`config.mk`:
```
export PLATFORM = ihp-sg13g2
export DESIGN_NAME = neo_frame_sequencer
export DESIGN_NICKNAME = d
export VERILOG_FILES = /design/src/rtl/neo_frame_sequencer.sv
export SDC_FILE = /design/constraint.sdc
export NUM_CORES = 1
export LEC_CHECK = 0
export ABC_AREA = 1
export BUFFER_PORTS_ARGS = -buffer_cell sg13g2_buf_2
export CAP_MARGIN = 10
export CELL_PAD_IN_SITES_DETAIL_PLACEMENT = 0
export CELL_PAD_IN_SITES_GLOBAL_PLACEMENT = 2
export CORE_UTILIZATION = 42
export CTS_BUF_LIST = sg13g2_buf_8
export DETAILED_ROUTE_END_ITERATION = 6
export HOLD_SLACK_MARGIN = 0.03
export PLACE_DENSITY = 0.91
export RECOVER_POWER = 25
export REMOVE_ABC_BUFFERS = 1
export SETUP_SLACK_MARGIN = 0.15
export SYNTH_ARGS = -nofsm -noshare
export SYNTH_HDL_FRONTEND = slang
export SYNTH_SLANG_ARGS = --single-unit
```
`constraint.sdc`:
```
create_clock -name clock -period 1.5 [get_ports clock]
set_input_delay 0.15 -clock clock [delete_from_list [all_inputs] [get_ports clock]]
set_output_delay 0.15 -clock clock [all_outputs]
set_load 0.01 [all_outputs]
```
`src/rtl/neo_frame_sequencer.sv`:
```
// Frame sequencer in front of a NeoPixel strand controller: double-buffered frame store,
// load/send handshake, periodic refresh. Define NEO_SEQ_DIRTY_SKIP_EN to skip refreshes of unchanged frames.
module neo_frame_sequencer #(
    parameter int NUM_PIXELS     = 5,
    parameter int REFRESH_CYCLES = 100000
) (
    input  logic        clock,
    input  logic        reset,
    input  logic        wr_en,
    input  logic [2:0]  wr_pixel,
    input  logic [1:0]  wr_color,
    input  logic [7:0]  wr_level,
    input  logic        frame_go,
    input  logic        auto_en,
    input  logic        ready_to_load,
    input  logic        ready_to_send,
    output logic        load_color,
    output logic        send_it,
    output logic [2:0]  pixel_index,
    output logic [1:0]  color_index,
    output logic [7:0]  color_level,
    output logic        busy,
    output logic        frame_done,
    output logic [15:0] frame_count
);
    localparam int TW = (REFRESH_CYCLES > 2) ? $clog2(REFRESH_CYCLES) : 1;
    localparam logic [TW-1:0] T_LAST = TW'(REFRESH_CYCLES - 1);
    localparam logic [4:0] PTR_LAST = 5'(3 * NUM_PIXELS - 1);

    typedef enum logic [2:0] {S_IDLE, S_LOAD, S_SEND, S_WAIT_LO, S_WAIT_HI} state_t;

    state_t        r_state;
    state_t        w_next;
    logic [7:0]    r_back  [NUM_PIXELS][3];
    logic [7:0]    r_front [NUM_PIXELS][3];
    logic [4:0]    r_ptr;
    logic [TW-1:0] r_timer;
    logic          r_pending;
    logic          r_frame_done;
    logic [15:0]   r_frame_count;
    logic          w_wr_ok;
    logic          w_tick;
    logic          w_start;
    logic          w_load;
    logic          w_req;
    logic          w_finish;
    logic [2:0]    w_pix;
    logic [1:0]    w_col;

    assign w_wr_ok  = wr_en && (wr_color != 2'd3) && (int'(wr_pixel) < NUM_PIXELS);
    assign w_tick   = auto_en && (r_timer == T_LAST);
    assign w_start  = (r_state == S_IDLE) && r_pending && ready_to_load;
    assign w_load   = (r_state == S_LOAD) && ready_to_load;
    assign w_finish = (r_state == S_WAIT_HI) && ready_to_load && ready_to_send;
    assign w_pix    = 3'(r_ptr / 5'd3);
    assign w_col    = 2'(r_ptr % 5'd3);

`ifdef NEO_SEQ_DIRTY_SKIP_EN
    logic r_dirty;

    // Refresh ticks only matter when the host changed something since the last snapshot.
    assign w_req = frame_go || (w_tick && r_dirty);

    always_ff @(posedge clock) begin
        if (reset) begin
            r_dirty <= 1'b0;
        end else if (w_wr_ok) begin
            r_dirty <= 1'b1;
        end else if (w_start) begin
            r_dirty <= 1'b0;
        end
    end
`else
    assign w_req = frame_go || w_tick;
`endif

    always_ff @(posedge clock) begin
        if (reset) begin
            r_state       <= S_IDLE;
            r_ptr         <= '0;
            r_timer       <= '0;
            r_pending     <= 1'b0;
            r_frame_done  <= 1'b0;
            r_frame_count <= '0;
            for (int p = 0; p < NUM_PIXELS; p++) begin
                for (int c = 0; c < 3; c++) begin
                    r_back[p][c]  <= '0;
                    r_front[p][c] <= '0;
                end
            end
        end else begin
            r_state <= w_next;
            if (w_wr_ok) begin
                r_back[wr_pixel][wr_color] <= wr_level;
            end
            // Snapshot reads the pre-edge back buffer, so a same-cycle write waits for the next frame.
            if (w_start) begin
                r_front <= r_back;
            end
            if (w_start) begin
                r_ptr <= '0;
            end else if (w_load) begin
                r_ptr <= r_ptr + 5'd1;
            end
            if (!auto_en || w_tick) begin
                r_timer <= '0;
            end else begin
                r_timer <= r_timer + 1'b1;
            end
            if (w_req) begin
                r_pending <= 1'b1;
            end else if (w_start) begin
                r_pending <= 1'b0;
            end
            r_frame_done <= w_finish;
            if (w_finish) begin
                r_frame_count <= r_frame_count + 16'd1;
            end
        end
    end

    always_comb begin
        w_next      = r_state;
        load_color  = 1'b0;
        send_it     = 1'b0;
        pixel_index = '0;
        color_index = '0;
        color_level = '0;
        case (r_state)
            S_IDLE: begin
                if (w_start) w_next = S_LOAD;
            end
            S_LOAD: begin
                load_color  = ready_to_load;
                pixel_index = w_pix;
                color_index = w_col;
                color_level = r_front[w_pix][w_col];
                if (w_load && (r_ptr == PTR_LAST)) w_next = S_SEND;
            end
            S_SEND: begin
                send_it = ready_to_send;
                if (ready_to_send) w_next = S_WAIT_LO;
            end
            S_WAIT_LO: begin
                if (!ready_to_send) w_next = S_WAIT_HI;
            end
            S_WAIT_HI: begin
                if (w_finish) w_next = S_IDLE;
            end
            default: w_next = S_IDLE;
        endcase
    end

    assign busy        = (r_state != S_IDLE);
    assign frame_done  = r_frame_done;
    assign frame_count = r_frame_count;

endmodule

```
==> results of run 1 <==
through the flow:
| step | area [um2] | setup TNS [ns] |
|---|---|---|
| global placement | 28340 | -2.019 |
| CTS | 30650 | -4.564 |
| detailed placement | 28340 | -2.432 |
| global route | 31870 | -7.599 |
| finish | 31870 | -5.287 |
| floorplan | 25570 | -775.57 |
routing by layer:
metal / share of wire, % / track usage (%) / up-vias
Metal5: 0.0078 / 0 / -
Metal1: - / - / 6441
Metal4: 1.9 / 0.03957 / 2
Metal3: 46 / 14.63 / 156
Metal2: 52 / 20.28 / 5255
path summary, 6_finish.rpt:
| path | slack, ns | start | endpoint |
|---|---|---|---|
| worst max-delay path | -0.57 | r_ptr[3]$_SDFFE_PP0P_ | color_level[1] |
| worst min-delay path | 0.14 | ready_to_load | r_state[2]$_SDFFE_PP0P_ |
| worst max register to register | -0.02 | r_timer[1]$_SDFF_PP0_ | r_timer[2]$_SDFF_PP0_ |
| worst min register to register | 0.29 | r_back[35]$_SDFFE_PP0P_ | r_back[35]$_SDFFE_PP0P_ |
flip-flops by register name (all words and copies together) (netlist names):
| signal | flops |
|---|---|
| frame_count | 16 |
| frame_done | 1 |
| r_back | 120 |
| r_front | 120 |
| r_pending | 1 |
| r_ptr | 5 |
| r_state | 3 |
| r_timer | 17 |
final cells by class:
| class | count | area, um2 |
|---|---|---|
| clock buffers | 49 | 1156 |
| clock inverters | 1 | 10.89 |
| fillers | 3204 | 25400 |
| inverters | 282 | 1631 |
| multi-input cells | 916 | 8470 |
| flip-flops and latches | 283 | 13880 |
| tie cells | 283 | 2054 |
| repair buffers | 420 | 4663 |
kinds of logic (layout without fill, tap and decap cells):
kind of cell           Yosys count  after routing  synth area share, %
buffers and inverters          397            752                10.07
flip-flops                     283            283                56.76
AO/OA/AOI/OAI                  564            564                21.00
XOR/XNOR                         4              4               0.2377
AND/OR/NAND/NOR                348            348                11.90
other                            1            283              0.02971
where the power goes:
group / total, mW / switching (mW) / internal (mW)
clock: 4.36 / 1.94 / 2.41
sequential: 11.1 / 0.199 / 10.9
combinational: 1.83 / 1.02 / 0.811
total: 17.3 / 3.16 / 14.1
what timing repair did:
action                     CTS  global route
hold buffers                 1             0
setup endpoints to repair  141           138
hold endpoints to repair     1             0
gates resized for setup    105           141
setup buffers               80            44
pin swaps                   61            77
synthesized netlist by cell type, drive strengths merged:
cell type / count / area (um2)
a21o: 2 / 25.40
a21oi: 296 / 2685
a221oi: 1 / 14.52
and2: 3 / 27.22
buf: 115 / 899.9
dfrbpq: 283 / 13860
inv: 282 / 1560
nand2: 140 / 1056
nand2b: 2 / 23.59
nand3: 74 / 671.3
nand4: 4 / 43.55
nor2: 67 / 508.0
nor2b: 11 / 121.6
nor3: 45 / 422.8
nor4: 2 / 32.66
o21ai: 265 / 2404
tiehi: 1 / 7.258
xnor2: 3 / 43.55
xor2: 1 / 14.52
worst min-delay path, delay by kind of cell:
family	cells	cell delay [ns]
AOI/OAI and AO/OA	2	0.14
buffers and inverters	1	0.07
and+or+nand+nor	1	0.03
==> out/results.ini, run 1 <==
[status]
status=finished, violations left
violations=negative setup slack

[global_routing]
grt_max_degree=9
track_usage_pct=8.610
grt_pass1_vias=12070
overflow=0
grt_pass1_wl_um=77830
antenna_found_initial=0

[flow_run]
cap_violations=0

[cts]
clk_pin_slew_ns=0.03
cts_tree=built
numCtsBuffers=45
clock_latency_ns=0.29
clockBufferDepth=3
htree_levels=3
root_buffer=buf_8
cts_sinks=283

[timing]
timing.hold.ws_ns=0.1354
setup_viol=14
rsz0062_at_grt=true
fin_crit_sh_pct=138.1
skew_ns=0.007730
final-max-slew-violation-count=0
setup_ws_ns=-0.5713
maxSlewHeadroom_pct=85.94
drv_fanout=0
period_needed_ns=2.071
tightestPinTransition_ns=0.3524
hold_violations=0
max_freq_mhz=482.8

[critical_path]
path_depth=15
worst_ep_required_time_ns=1.35
critPathMaxFanout=8
crit_type=flop to primary output
slowest_stage=dfrbpq_2
end_kind=primary output
cp_common_cell=nand2_2
reg2regPathDepth=20
slowest_delay_ns=0.20
cp-start-kind=flop
critical_path_buf_inv_count=5
critical_path_arrival_ns=1.92
cpLargestDelayFamily=simple AND/OR/NAND/NOR gates
path_cells=inv_4, nand2_2, nand2_2, a21oi_2, nand3_1, nand2_2, nand2_2, buf_8, buf_16, buf_1, o21ai_1, a21oi_1, o21ai_1, nand2_1, buf_2

[final_layout]
num_antenna_cells=0
syn_to_final_growth_pct=30.46
nets=2251
fin_util_pct=55.64
final_common_cell=a21oi_1
drive_above_1_share_pct=15.71
instances_no_fill=2234
final_cell_mix=a21oi_1, tiehi, dfrbpq_1, o21ai_1, inv_1

[yosys]
synth_cell_type_count=30
syn_area_per_cell_um2=15.29
ys.warnings.count=1
synth_cells=1597
synth_seq_cells=283
ys_seq_area_share_pct=56.76
synth_area_um2=24430

[placed_design]
port_buffers=52
place.gp.congestion=0.4598
dp_hpwl_um=37320
dp_cells=2059
pre_cts_slack_ns=-0.3398

[routing]
ant_nets=0
drt-metal2-wl_um=26570
drcViolationCount=0
routed_wl_um=51070
via_per_inst=5.306
first_iter_violations=579
wire_per_inst_um=22.86
dr.pass1.iters=5
metal4WireLength_um=985
dr_total_vias=11850
wl_metal3_um=23510

[die]
core_um2=57270
tap_cells=0
io_pins=53
fp.dieH_um=276.2
initial_core_util_pct=42.65
dieArea_um2=76260
die_w_um=276.2
row_count=63

[power]
ir_drop_uv=7685
p_leak_nw=1754
p_per_area_nw_per_um2=541.8
power_mw=17.26

[hold_path]
holdPathStages=4
hold_path.class=input port to flop

Note: power is estimated with default switching activity, not from simulation.
==> inputs of run 2 (changes only) <==
BUFFER_PORTS_ARGS = not set   (was -buffer_cell sg13g2_buf_2)
DONT_BUFFER_PORTS = 1   (was not set)
PLACE_DENSITY = 0.89   (was 0.91)
clock period = 2 ns   (was 1.5 ns; I/O delays follow)
==> run 2 against run 1 <==
The flow still finishes with violations (negative setup slack). Critical path type unchanged. Final cell count fell by 9.2%. First-iteration DRC count fell by 7.3%. Combinational power fell by 47%. Largest cell class unchanged. Clock skew rose by 0.0033 ns. Largest power group unchanged.
==> out/results.ini, run 2 (synthesized netlist as in run 1, its figures left out) <==
[timing]
tightestPinTransition_ns=0.3384
maxSlewHeadroom_pct=86.50
fin_crit_sh_pct=102.0
final-max-slew-violation-count=0
setup_ws_ns=-0.04035
max_freq_mhz=490.1
hold_violations=0
setup_viol=2
skew_ns=0.01102
rsz0062_at_grt=true
period_needed_ns=2.040
drv_fanout=0

[routing]
drcViolationCount=0
first_iter_violations=537
dr.pass1.iters=4
ant_nets=0
wire_per_inst_um=24.10
routed_wl_um=48900
dr_total_vias=11050
via_per_inst=5.446

[critical_path]
path_cells=buf_1, nand2_2, a21oi_2, nand3_1, nand2_2, nand2_2, buf_8, buf_16, buf_8, o21ai_1, nand3_1, nand2_1, nand2_1, a21oi_2, buf_2
critical_path_arrival_ns=1.84
critPathMaxFanout=8
slowest_stage=dfrbpq_2
worst_ep_required_time_ns=1.80
reg2regPathDepth=9
crit_type=flop to primary output
slowest_delay_ns=0.20
cp_common_cell=nand2_2
cp-start-kind=flop
end_kind=primary output

[cts]
cts_sinks=283
clk_pin_slew_ns=0.03
clockBufferDepth=3
numCtsBuffers=45
root_buffer=buf_8
clock_latency_ns=0.29
cts_tree=built
htree_levels=3

[global_routing]
antenna_found_initial=0
track_usage_pct=8.444
grt_pass1_vias=11330
overflow=0
grt_max_degree=21
grt_pass1_wl_um=75720

[status]
violations=negative setup slack
status=finished, violations left

[placed_design]
dp_hpwl_um=36700
place.gp.congestion=0.4474
dp_cells=1937
port_buffers=0

[die]
core_um2=57270
dieArea_um2=76260
io_pins=53
initial_core_util_pct=42.65
die_w_um=276.2
fp.dieH_um=276.2
row_count=63
tap_cells=0

[power]
power_mw=12.56
p_per_area_nw_per_um2=429.2
p_leak_nw=1866
ir_drop_uv=6164

[hold_path]
hold_path.class=input port to flop
holdPathStages=2

[final_layout]
final_cell_mix=a21oi_1, tiehi, dfrbpq_1, inv_1, o21ai_1
final_common_cell=a21oi_1
nets=2046
drive_above_1_share_pct=9.709
syn_to_final_growth_pct=19.76
top_regs=r_back: 120 flops, r_front: 120 flops, r_timer: 17 flops
num_antenna_cells=0
instances_no_fill=2029

[flow_run]
cap_violations=0

-- run 2: cell types whose count changed in the layout (fill, tap and decap cells not counted), sizes merged --
cell / delta
dlygate4sd3: +9
buf: -214
-- run 2: report_power, final --
group / internal (mW) / total, mW / switching, mW
Sequential: 8.15 / 8.32 / 0.164
Combinational: 0.327 / 0.961 / 0.634
Clock: 1.81 / 3.28 / 1.47
-- run 2: timing repair --
action	4_1_cts	5_1_grt
endpoints found under the hold margin	30	3
setup endpoints to repair	9	11
pin swaps	32	31
hold buffers	7	3
setup buffers	26	3
cloned	0	0
resized for setup	84	36
-- run 2: final timing paths --
path	slack (ns)	start	endpoint
worst max-delay path	-0.04	r_ptr[2]$_SDFFE_PP0P_	color_level[7]
worst min-delay path	0.04	wr_level[2]	r_back[114]$_SDFFE_PP0P_
worst max register to register	0.38	r_state[2]$_SDFFE_PP0P_	r_front[28]$_SDFFE_PP0P_
worst min register to register	0.29	r_timer[0]$_SDFF_PP0_	r_timer[0]$_SDFF_PP0_
-- run 2: area by class of cell --
class	instances	area, um2
clock buffers	49	1156
clock inverters	1	10.89
fillers	3365	28020
inverters	282	1580
multi-input cells	916	8257
flip-flops and latches	283	13870
tie cells	283	2054
repair buffers	215	2324
-- run 2: critical path, delay by kind of cell (launching register included) --
kind	cells	cell delay (ns)
AND/OR/NAND/NOR	7	0.58
AO/OA/AOI/OAI	3	0.30
flip-flops	1	0.20
buffers and inverters	5	0.46
-- run 2: per-stage QoR --
step	setup TNS, ns	util (%)	hold WS (ns)	instance area, um2	setup slack [ns]
finish	-0.05008	51.08	0.04134	29250	-0.04035
floorplan	-645.73	-	0.2527	25570	-4.202
detailed placement	0	47.09	0.2632	26970	0.1062
global route	-1.102	51.08	0.03029	29250	-0.1665
CTS	-0.01655	50.53	0.03022	28940	-0.01655
global placement	0	47.09	0.2618	26970	0.1453
-- run 2: layer usage --
| metal | vias to the layer above | track usage [%] | wire [um] |
|---|---|---|---|
| Metal4 | 0 | 0.1244 | 986 |
| Metal3 | 168 | 14.28 | 22830 |
| Metal2 | 4865 | 19.90 | 25090 |
| Metal1 | 6017 | - | - |
| Metal5 | - | 0 | 0 |
==> inputs of run 3 (changes only) <==
CORE_UTILIZATION = 35   (was 42)
PLACE_DENSITY = 0.77   (was 0.89)
==> run 3 against run 2 <==
The run now ends clean. Utilization fell by 9.0 points. Sequential share of layout area up 0.57 points. Critical path depth grew 2. Via count is 1.3% lower. Die area increased by 17%. Sequential power about the same. Clock skew decreased by 0.0047 ns. Global-route usage shrank 1.2 points. Clock-buffer cell count up 1. Combinational power decreased by 0.7%. Critical path type unchanged. Largest cell class unchanged.
==> out/results.ini, run 3 (synthesized netlist as in run 1, its figures left out) <==
[status]
status=finished clean

[die]
tap_cells=0
initial_core_util_pct=35.54
io_pins=53
core_um2=68730
dieArea_um2=89500
die_w_um=299.2
fp.dieH_um=299.2
row_count=69

[timing]
setup_viol=0
timing.hold.ws_ns=0.03462
rsz0062_at_grt=true
max_freq_mhz=503.7
tightestPinTransition_ns=0.4131
fin_crit_sh_pct=99.27
final-max-slew-violation-count=0
maxSlewHeadroom_pct=83.52
drv_fanout=0
period_needed_ns=1.985
setup-tns-final_ns=0
hold_violations=0
skew_ns=0.006359

[placed_design]
dp_hpwl_um=37320
port_buffers=0
place.gp.congestion=0.4637

[final_layout]
syn_to_final_growth_pct=18.35
final_common_cell=tiehi
num_antenna_cells=0
nets=2037
fin_util_pct=42.06
top_regs=r_back: 120 flops, r_front: 120 flops, r_timer: 17 flops
drive_above_1_share_pct=8.605
final_cell_mix=tiehi, a21oi_1, dfrbpq_1, inv_1, o21ai_1

[power]
ir_drop_uv=10840
p_per_area_nw_per_um2=435.7
power_mw=12.60
p_leak_nw=2589

[critical_path]
crit_type=flop to primary output
cp_common_cell=nand2_2
slowest_stage=dfrbpq_2
reg2regPathDepth=15
r2r-start=r_timer[0]$_SDFF_PP0_
end_kind=primary output
critPathMaxFanout=8
critical_path_arrival_ns=1.79
path_cells=inv_4, nand2_2, nand2_2, a21oi_2, nor2_2, nor2_2, nand2_2, nand2_2, buf_8, nand3_1, buf_4, inv_4, buf_4, a21oi_2, nand2_2, nand3_1, nand2_2
worst_ep_required_time_ns=1.80
startpoint=r_ptr[3]$_SDFFE_PP0P_
cp-start-kind=flop
slowest_delay_ns=0.20

[routing]
ant_nets=0
first_iter_violations=457
wire_per_inst_um=24.66
routed_wl_um=49860
via_per_inst=5.394
dr_total_vias=10910
dr.pass1.iters=4
drcViolationCount=0

[cts]
numCtsBuffers=45
cts_tree=built
cts_sinks=283
clockBufferDepth=3
root_buffer=buf_8
clock_latency_ns=0.29
htree_levels=3
clk_pin_slew_ns=0.03

[global_routing]
antenna_found_initial=0
track_usage_pct=7.289
grt_pass1_vias=11150
grt_max_degree=21
overflow=0
grt_pass1_wl_um=76130

[hold_path]
hold_path.class=input port to flop
worstHoldStart=wr_level[4]
holdPathStages=2

[flow_run]
cap_violations=0

==> run 3: stage by stage <==
step / area (um2) / setup WS, ns / instances
2_1_floorplan: 25570 / -4.202 / 1764
3_3_place_gp: 26930 / 0.06466 / 1937
3_5_place_dp: 26930 / 0.02186 / 1937
4_1_cts: 28760 / -0.03502 / 2013
5_1_grt: 28910 / -0.1849 / 2022
6_report: 28910 / 0.01466 / 2022
==> run 3: cell type report <==
type	count	area (um2)
clock inverter	2	10.89
clock buffer	50	1179
sequential	283	13870
fill	4332	39820
inverter	282	1586
multi-input combinational	916	8279
timing repair buffer	206	1929
tie	283	2054
==> run 3: power by group <==
group	internal [mW]	switching [mW]
Sequential	8.15	0.158
Clock	1.84	1.48
Combinational	0.315	0.639
Total	10.3	2.28
==> run 3: path summary, 6_finish.rpt <==
check | to | slack, ns
worst max register to register | r_timer[16]$_SDFF_PP0_ | 0.42
worst min register to register | r_timer[0]$_SDFF_PP0_ | 0.29
worst max-delay path | color_level[1] | 0.01
worst min-delay path | r_back[92]$_SDFFE_PP0P_ | 0.03
==> run 3: critical path, delay by kind of cell (launching register included) <==
kind | cells | cell delay, ns
compound gates | 2 | 0.18
buf+inv | 5 | 0.37
flops | 1 | 0.20
simple gates | 10 | 0.75
==> run 3: metal layers <==
layer   routed length [um]  GRT usage (%)  up-vias
Metal3               24260          13.01      106
Metal4                 848              0        0
Metal1                   -              -     6009
Metal2               24750          16.40     4791
Metal5                   0              0        -
==> run 3: what timing repair did <==
item,4_1_cts,5_1_grt
gates resized for setup,79,10
hold buffers,7,4
endpoints found under the setup margin,10,12
setup buffers,17,2
pin swaps,35,15
hold endpoints to repair,27,11
